### config.mk
export PLATFORM = asap7
export DESIGN_NAME = xor_chunk_assembler
export DESIGN_NICKNAME = d
export VERILOG_FILES = /design/src/rtl/xor_pkg.sv /design/src/rtl/xor_chunk_assembler.sv
export SDC_FILE = /design/constraint.sdc
export NUM_CORES = 1
export LEC_CHECK = 0
export ABC_AREA = 1
export CAP_MARGIN = 15
export CORE_ASPECT_RATIO = 2
export CORE_MARGIN = 2
export CORE_UTILIZATION = 60
export CORNER = BC
export DETAILED_ROUTE_END_ITERATION = 16
export DONT_BUFFER_PORTS = 1
export GPL_TIMING_DRIVEN = 0
export MAX_ROUTING_LAYER = M5
export PLACE_DENSITY = 0.78
export SETUP_SLACK_MARGIN = 30.0
export SYNTH_ARGS = -nofsm -noshare
export SYNTH_HDL_FRONTEND = slang
export SYNTH_SLANG_ARGS = --single-unit
### constraint.sdc
# times in ps, capacitances in fF
create_clock -name clk -period 430 [get_ports clk]
set_input_delay 0 -clock clk [delete_from_list [all_inputs] [get_ports clk]]
set_output_delay 0 -clock clk [all_outputs]
set_load 0.5 [all_outputs]
### src/rtl/xor_pkg.sv
// Shared definitions for the xor_block datapath and its chunk assembler.
// Holds the byte width, the assembler FSM states and the byte-lane position helper.
package xor_pkg;

    localparam int BYTE_W = 8;

    typedef enum logic {
        FILL = 1'b0,
        HOLD = 1'b1
    } state_t;

    // Bit position of the LSB of byte k in an nb-byte chunk; byte 0 sits in the top lane.
    function automatic int lane_lsb(input int nb, input int k);
        return BYTE_W * (nb - 1 - k);
    endfunction

endpackage

### src/rtl/xor_chunk_assembler.sv
// Collects a serial byte stream into n-byte chunks, pads a short final chunk and
// presents it with a key snapshot on a valid/ready interface feeding xor_block.
module xor_chunk_assembler
    import xor_pkg::*;
#(
    parameter int         n   = 2,
    parameter logic [7:0] PAD = 8'h00
) (
    input  logic                     clk,
    input  logic                     rst,
    input  logic                     key_load,
    input  logic [8*n-1:0]           key_in,
    input  logic                     in_valid,
    output logic                     in_ready,
    input  logic [7:0]               in_data,
    input  logic                     in_last,
    output logic                     out_valid,
    input  logic                     out_ready,
    output logic [8*n-1:0]           chunk,
    output logic [8*n-1:0]           key,
    output logic [$clog2(n+1)-1:0]   out_bytes,
    output logic                     out_last
);

    localparam int CNT_W = $clog2(n + 1);
    localparam int CW    = BYTE_W * n;

    state_t           state_reg;
    state_t           state_next;
    logic [CNT_W-1:0] count_reg;
    logic [CNT_W-1:0] count_next;
    logic [CW-1:0]    buf_reg;
    logic [CW-1:0]    buf_next;
    logic [CW-1:0]    key_reg;
    logic [CW-1:0]    snap_reg;
    logic [CNT_W-1:0] bytes_reg;
    logic             last_reg;

    logic accept;
    logic last_slot;
    logic finish;

    // Acceptance is decoded from the state directly so it does not loop through in_ready.
    assign accept    = in_valid && (state_reg == FILL);
    assign last_slot = (count_reg == CNT_W'(n - 1));
    assign finish    = accept && (last_slot || in_last);

    always_ff @(posedge clk) begin
        if (rst) begin
            state_reg <= FILL;
        end else begin
            state_reg <= state_next;
        end
    end

    always_comb begin
        state_next = state_reg;
        in_ready   = 1'b0;
        out_valid  = 1'b0;
        case (state_reg)
            FILL: begin
                in_ready = 1'b1;
                if (finish) begin
                    state_next = HOLD;
                end
            end
            HOLD: begin
                out_valid = 1'b1;
                if (out_ready) begin
                    state_next = FILL;
                end
            end
            default: begin
                state_next = FILL;
            end
        endcase
    end

    always_comb begin
        count_next = count_reg;
        if (finish) begin
            count_next = '0;
        end else if (accept) begin
            count_next = count_reg + CNT_W'(1);
        end else if (state_reg == HOLD && out_ready) begin
            count_next = '0;
        end
    end

    // Each lane either takes the incoming byte, becomes padding on a short final
    // chunk, or keeps its value.
    for (genvar gi = 0; gi < n; gi++) begin : g_lane
        localparam int LSB = lane_lsb(n, gi);
        logic [BYTE_W-1:0] lane_next;

        always_comb begin
            lane_next = buf_reg[LSB +: BYTE_W];
            if (accept && count_reg == CNT_W'(gi)) begin
                lane_next = in_data;
            end else if (finish && count_reg < CNT_W'(gi)) begin
                lane_next = PAD;
            end
        end

        assign buf_next[LSB +: BYTE_W] = lane_next;
    end

    always_ff @(posedge clk) begin
        if (rst) begin
            count_reg <= '0;
            buf_reg   <= '0;
            key_reg   <= '0;
            snap_reg  <= '0;
            bytes_reg <= '0;
            last_reg  <= 1'b0;
        end else begin
            count_reg <= count_next;
            buf_reg   <= buf_next;
            if (key_load) begin
                key_reg <= key_in;
            end
            // Snapshot takes the pre-load register value when a load coincides.
            if (finish) begin
                snap_reg  <= key_reg;
                bytes_reg <= count_reg + CNT_W'(1);
                last_reg  <= in_last;
            end
        end
    end

    assign chunk     = buf_reg;
    assign key       = snap_reg;
    assign out_bytes = bytes_reg;
    assign out_last  = last_reg;

endmodule

==> metrics.yaml, run 1 <==
setup_path:
  endpoint_kind: "flip-flop"
  cp.required_ps: 473
  cp_cell_sequence: "NAND2x1 -> NOR2x1 -> BUFx4f -> OAI21x1 -> AOI21x1 -> BUFx2"
  critical_path_class: "reg -> reg"
  critPathMaxFanout: 10
  path_buf_inv: 2
  r2r_slack_ps: 247
  crit_family: "simple AND/OR/NAND/NOR gates"
  crit_arrival_ps: 227
  cp-start-kind: "flip-flop"
  cpPeakStageDelay_ps: 53
  slowest_stage: "DFFHQNx1"
clocking:
  clock_path_buffers: 2
  path_clk_slew_ps: 21
  cts_tree: "built"
  clkSinkCount: 54
  cts_setup_buffers: 0
  htreeDepth: 2
  clockRootBuffer: "BUFx4"
  clk_latency_ps: 43
  cts_buffers: 5
synthesis:
  yosysTopAreaCell: "DFFHQNx1"
  syn_nets: 318
  syn_inst: 288
  synth_common_cells: "INVx1, DFFHQNx1, NOR2x1, OAI21x1, OA21x2"
  ys.warnings.count: 1
  avgSynthCellArea_um2: 0.1257
  synthTopCellsByArea: "DFFHQNx1, OAI21x1, OA21x2, INVx1, NOR2x1"
  synth_seq_cells: 54
  yosysTopAreaCellShare: 0.4350
  syn-cell-area_um2: 36.20
  yosysUniqueCellTypes: 18
  synth-seq-area-share: 0.4350
  async_flop_share: 0
  yosys.cell_count.top_type: "INVx1"
  synth_flop_cell: "DFFHQNx1"
floorplan:
  rows: 40
  die_h_um: 14.98
  die_area_um2: 142.2
  core_um2: 58.32
  io_pins: 67
  initial_core_util: 0.6207
  die_w_um: 9.492
power:
  seq_power_share: 0.493
  p_clk_frac: 0.259
  p_sw_mw: 0.1213
  p_leak_nw: 27.24
  peakVddDrop_uv: 5998
  internal_power_mw: 0.3066
  powerDensity_nw_per_um2: 8836
  swShare: 0.2835
  combinationalPowerShare: 0.248
  finalPower_mw: 0.4280
timing:
  fin_hold_ws_ps: 1.425
  fin_skew_ps: 2.284
  drv_slew: 0
  rsz0062_at_grt: "no"
  layout_min_cycle_time_ps: 183.1
  max_freq_mhz: 5460
  setup_ws_ps: 246.9
  min_period_over_period: 0.4259
  tightest_slew_ps: 71.44
  setup_violations: 0
  slew_headroom: 0.7768
  hold_violations: 0
  tns_ps: 0
status:
  status: "finished, final reports clean"
finish:
  num_antenna_cells: 0
  layout.nets: 448
  largest_reg_flops: 32
  fin_cells: 499
  area_delta_synth_final_pct: 33.79
  drive_gt1_frac: 0.4606
detailed_routing:
  drtIter0Drc: 44
  vias: 2754
  highest_layer: "M5"
  wl_m2_um: 261
  dr_wl_m3_um: 401
  route.m4.wl_um: 82
  first_pass_iters: 2
  wl_per_cell_um: 1.627
  wl_um: 812
  drtAntennaViolNets: 0
  drc_errors: 0
  viasPerCell: 5.519
global_routing:
  grt_max_degree: 16
  grt_pass1_wl_um: 1223
  grt_use_total: 0.08668
  grt_pass1_vias: 2638
  grt.overflow.total: 0
placement:
  place_congestion: 0.5628
  placedCellCount: 368
  pre_cts_ws_ps: 246.3
  io_buffers: 0
  dp_hpwl_um: 516.4
hold_path:
  min_path_type: "in -> reg"
job:
  max-cap-violations: 0
logic make-up after synthesis:
logic type | synth area share
compound gates | 0.2723
buf+inv | 0.1208
simple gates | 0.1675
flops | 0.4350
xor+xnor | 0.004430
worst paths after layout:
kind,start,to,cells after the start
setup reg to reg,state_reg,chunk[14],6
hold reg to reg,chunk[4],chunk[4],3
setup / recovery,state_reg,chunk[14],6
hold / removal,key_load,key_reg[1],4
cell usage in the layout (no fill, tap or decap), types with 2 or more instances in the layout:
master and count:
BUFx4f 3, OA21x2 32, AO21x1 2, NOR2x2 10
BUFx2 134, INVx1 66, OAI21x1 33, BUFx4 5
OR3x1 8, NOR2x1 33, NAND2x1 8, BUFx6f 3
AOI21x1 22, DFFHQNx1 54
power groups by stage:
stage	registers, mW	logic, mW	clock network, mW
CTS	0.211	0.101	0.113
global route	0.211	0.112	0.118
finish	0.211	0.106	0.111
detailed placement	0.218	0.0781	0
floorplan	0.218	0.0709	0
global placement	0.218	0.0772	0
worst reg2reg max path, stage by stage (launching register included):
cell	delay (ps)
DFFHQNx1	53
NAND2x1	28
NOR2x1	35
BUFx4f	32
OAI21x1	14
AOI21x1	8
BUFx2	14
routing by layer:
layer | vias up | track usage
M6 | 0 | -
M5 | 0 | 0.03452
M7 | - | -
M3 | 143 | 0.1353
M1 | 1138 | -
M2 | 1431 | 0.1192
M4 | 42 | 0.03659
stage by stage:
stage                     cell area, µm²  utilization
after floorplan                    36.20            -
after global placement             38.53       0.6608
after detailed placement           38.53       0.6608
after CTS                          46.98       0.8055
after global routing               48.43       0.8305
final                              48.43       0.8305
area by class of cell:
type,instances,area [µm²]
Inverter,67,2.974
Sequential cell,54,15.75
Multi-Input combinational cell,152,16.08
Clock buffer,8,0.9331
Tap cell,80,2.333
Fill cell,257,9.885
Buffer,15,1.400
Timing Repair Buffer,123,8.967
what timing repair did:
item | 4_1_cts | 5_1_grt
endpoints found under the hold margin | 47 | 9
resized for setup | 0 | 0
hold buffers | 103 | 20
No activity file was read; power rests on OpenSTA's default activity.
==> inputs of run 2 (changes only) <==
==> constraint.sdc (replaced) <==
# times in ps, capacitances in fF
create_clock -name clk -period 180 [get_ports clk]
set_input_delay 0 -clock clk [delete_from_list [all_inputs] [get_ports clk]]
set_output_delay 0 -clock clk [all_outputs]
set_load 0.5 [all_outputs]
==> run 2 against run 1 <==
Die area unchanged. Sequential cell count unchanged. Clock skew up 0.25 ps. Global-route usage up 0.13 points. Fmax up 20%. Clock-buffer cell count down 3. Combinational power rose to 2.7 times the previous value. Power up 140%. Sequential power up 140%. Routed wire length up 7.8%. Via count up 4.1%. Critical path type unchanged. Largest power group unchanged.
==> metrics.yaml, run 2 (same netlist as run 1, synthesis figures left out) <==
status:
  status: "finished, final reports clean"
hold_path:
  min_path_cells: 5  # +1
  min_path_type: "in -> reg"
  whs_endpoint: "out_bytes[0]"
  hold_path_startpoint: "in_last"
setup_path:
  r2r_slack_ps: 27  # -220 ps
  r2r_cells: 7  # +1
  critical_path_class: "reg -> reg"
  rr_startpoint: "count_reg[0]"
  crit_arrival_ps: 191  # -36 ps
  r2r-end: "key[5]"
  critPathMaxFanout: 5  # -5
  endpoint_kind: "flip-flop"
  cp-start-kind: "flip-flop"
  cp.required_ps: 218  # -256 ps
finish:
  layout.nets: 455  # +1.6%
  fin_area_um2: 50.40  # +4.1%
  drive_gt1_frac: 0.5082  # +0.04761
  num_antenna_cells: 0  # unchanged
  final_common_cell: "BUFx2"
  largest_reg_flops: 32  # unchanged
  multi_input_area_um2: 16.96  # +5.4%
  fill_cells: 222  # -14%
  layout_common_cells: "BUFx2, INVx1, DFFHQNx1"
  area_delta_synth_final_pct: 39.23
  register_area_um2: 15.78  # +0.19%
detailed_routing:
  wl_um: 875  # +7.8%
  drtAntennaViolNets: 0  # unchanged
  route.m4.wl_um: 92  # +12%
  vias: 2866  # +4.1%
  wl_per_cell_um: 1.733  # +6.5%
  drtIter0Drc: 48  # +9.1%
  first_pass_iters: 4  # +2
  drc_errors: 0  # unchanged
  viasPerCell: 5.675  # +2.8%
  dr_wl_m3_um: 448  # +12%
  wl_m2_um: 281  # +7.7%
floorplan:
  die_area_um2: 142.2  # unchanged
  initial_core_util: 0.6207  # unchanged
  die_h_um: 14.98  # unchanged
  io_pins: 67  # unchanged
  core_um2: 58.32  # unchanged
  die_w_um: 9.492  # unchanged
  rows: 40  # unchanged
timing:
  setup_violations: 0  # unchanged
  drv_slew: 0  # unchanged
  layout_min_cycle_time_ps: 153.1  # -30.06 ps
  hold_violations: 0  # unchanged
  max_freq_mhz: 6533  # +20%
  tightest_slew_ps: 74.86  # +3.427 ps
  tns_ps: 0  # unchanged
  slew_headroom: 0.7661  # -0.01071
  min_period_over_period: 0.8504  # +0.4245
  fin_skew_ps: 2.529  # +0.2452 ps
  rsz0062_at_grt: "yes"
clocking:
  cts_tree: "built"
  clockRootBuffer: "BUFx4"
  cts_buffers: 5  # unchanged
  clkSinkCount: 54  # unchanged
  path_clk_slew_ps: 22  # about the same
  clock_path_buffers: 2  # unchanged
  htreeDepth: 2  # unchanged
  clk_latency_ps: 45  # about the same
global_routing:
  grt.overflow.total: 0  # unchanged
  grt_pass1_wl_um: 1247  # +2.0%
  grt_use_total: 0.08794  # +0.001257
  grt_pass1_vias: 2672  # +1.3%
  grt_max_degree: 17  # +1
placement:
  dp_hpwl_um: 531.2  # +2.9%
  place_congestion: 0.5503  # -2.2%
  io_buffers: 0  # unchanged
  dpl-instance-area_um2: 38.71  # +0.45%
power:
  peakVddDrop_uv: 12850  # +110%
  p_leak_nw: 29.61  # +8.7%
  powerDensity_nw_per_um2: 20130  # +130%
job:
  max-cap-violations: 0  # unchanged
[run 2: changes by cell type in the layout (fill, tap and decap cells not counted), moves of 3 or more]
cell	delta
NOR2x2	+12
BUFx3	+7
NOR2x1	-12
BUFx2	-6
BUFx4f	-3
BUFx6f	+5
[run 2: power breakdown]
part	switching [mW]	leakage, nW	internal (mW)
clock	0.150	0.511	0.0753
sequential	0.0118	8.82	0.492
combinational	0.152	20.3	0.133
total	0.314	29.6	0.701
[run 2: how the worst max path moves through the flow]
| stage | start | to | slack (ps) |
|---|---|---|---|
| global placement | count_reg[0] | key[2] | 2 |
| global route | count_reg[0] | key[5] | 24 |
| detailed placement | count_reg[0] | key[6] | 2 |
| CTS | state_reg | key[6] | 28 |
| floorplan | count_reg[0] | key[10] | 15 |
| finish | count_reg[0] | key[5] | 27 |
[run 2: metrics by stage]
step,cells,worst slack (ps),hold slack (ps),power [mW],util
4_1_cts,480,28.45,-42.74,0.9753,0.8105
6_report,505,26.93,0.4440,1.014,0.8643
3_5_place_dp,368,1.992,4.688,0.7105,0.6638
5_1_grt,505,23.70,0.7185,1.040,0.8643
2_1_floorplan,288,15.00,3.450,0.6919,-
3_3_place_gp,368,2.386,4.314,0.7073,0.6638
[run 2: layout make-up]
cell class,instances,share of cell area
Clock buffer,5,0.01012
Tap cell,80,0.04628
Buffer,15,0.03124
Sequential cell,54,0.3130
Timing Repair Buffer,130,0.1996
Inverter,67,0.05988
Multi-Input combinational cell,152,0.3364
Clock inverter,2,0.003471
[run 2: critical path, stage by stage, from the launching register on]
cell      delay, ps
DFFHQNx2         49
BUFx6f           18
INVx6             7
NAND2x2           8
AOI21x1          18
BUFx3            23
OAI21x1          12
NOR2x2            8
[run 2: timing repair]
action | 4_1_cts | 5_1_grt
cloned | 0 | 2
hold buffers | 102 | 16
endpoints found under the setup margin | 20 | 23
setup buffers | 3 | 7
pin swaps | 1 | 11
gates resized for setup | 1 | 22
hold endpoints to repair | 54 | 34
[run 2: per-layer routing]
layer,share of wire,track usage
M2,0.32,0.1320
M3,0.51,0.1349
M4,0.11,0.03400
M5,0.058,0.02927
M6,0,-
M7,0,-
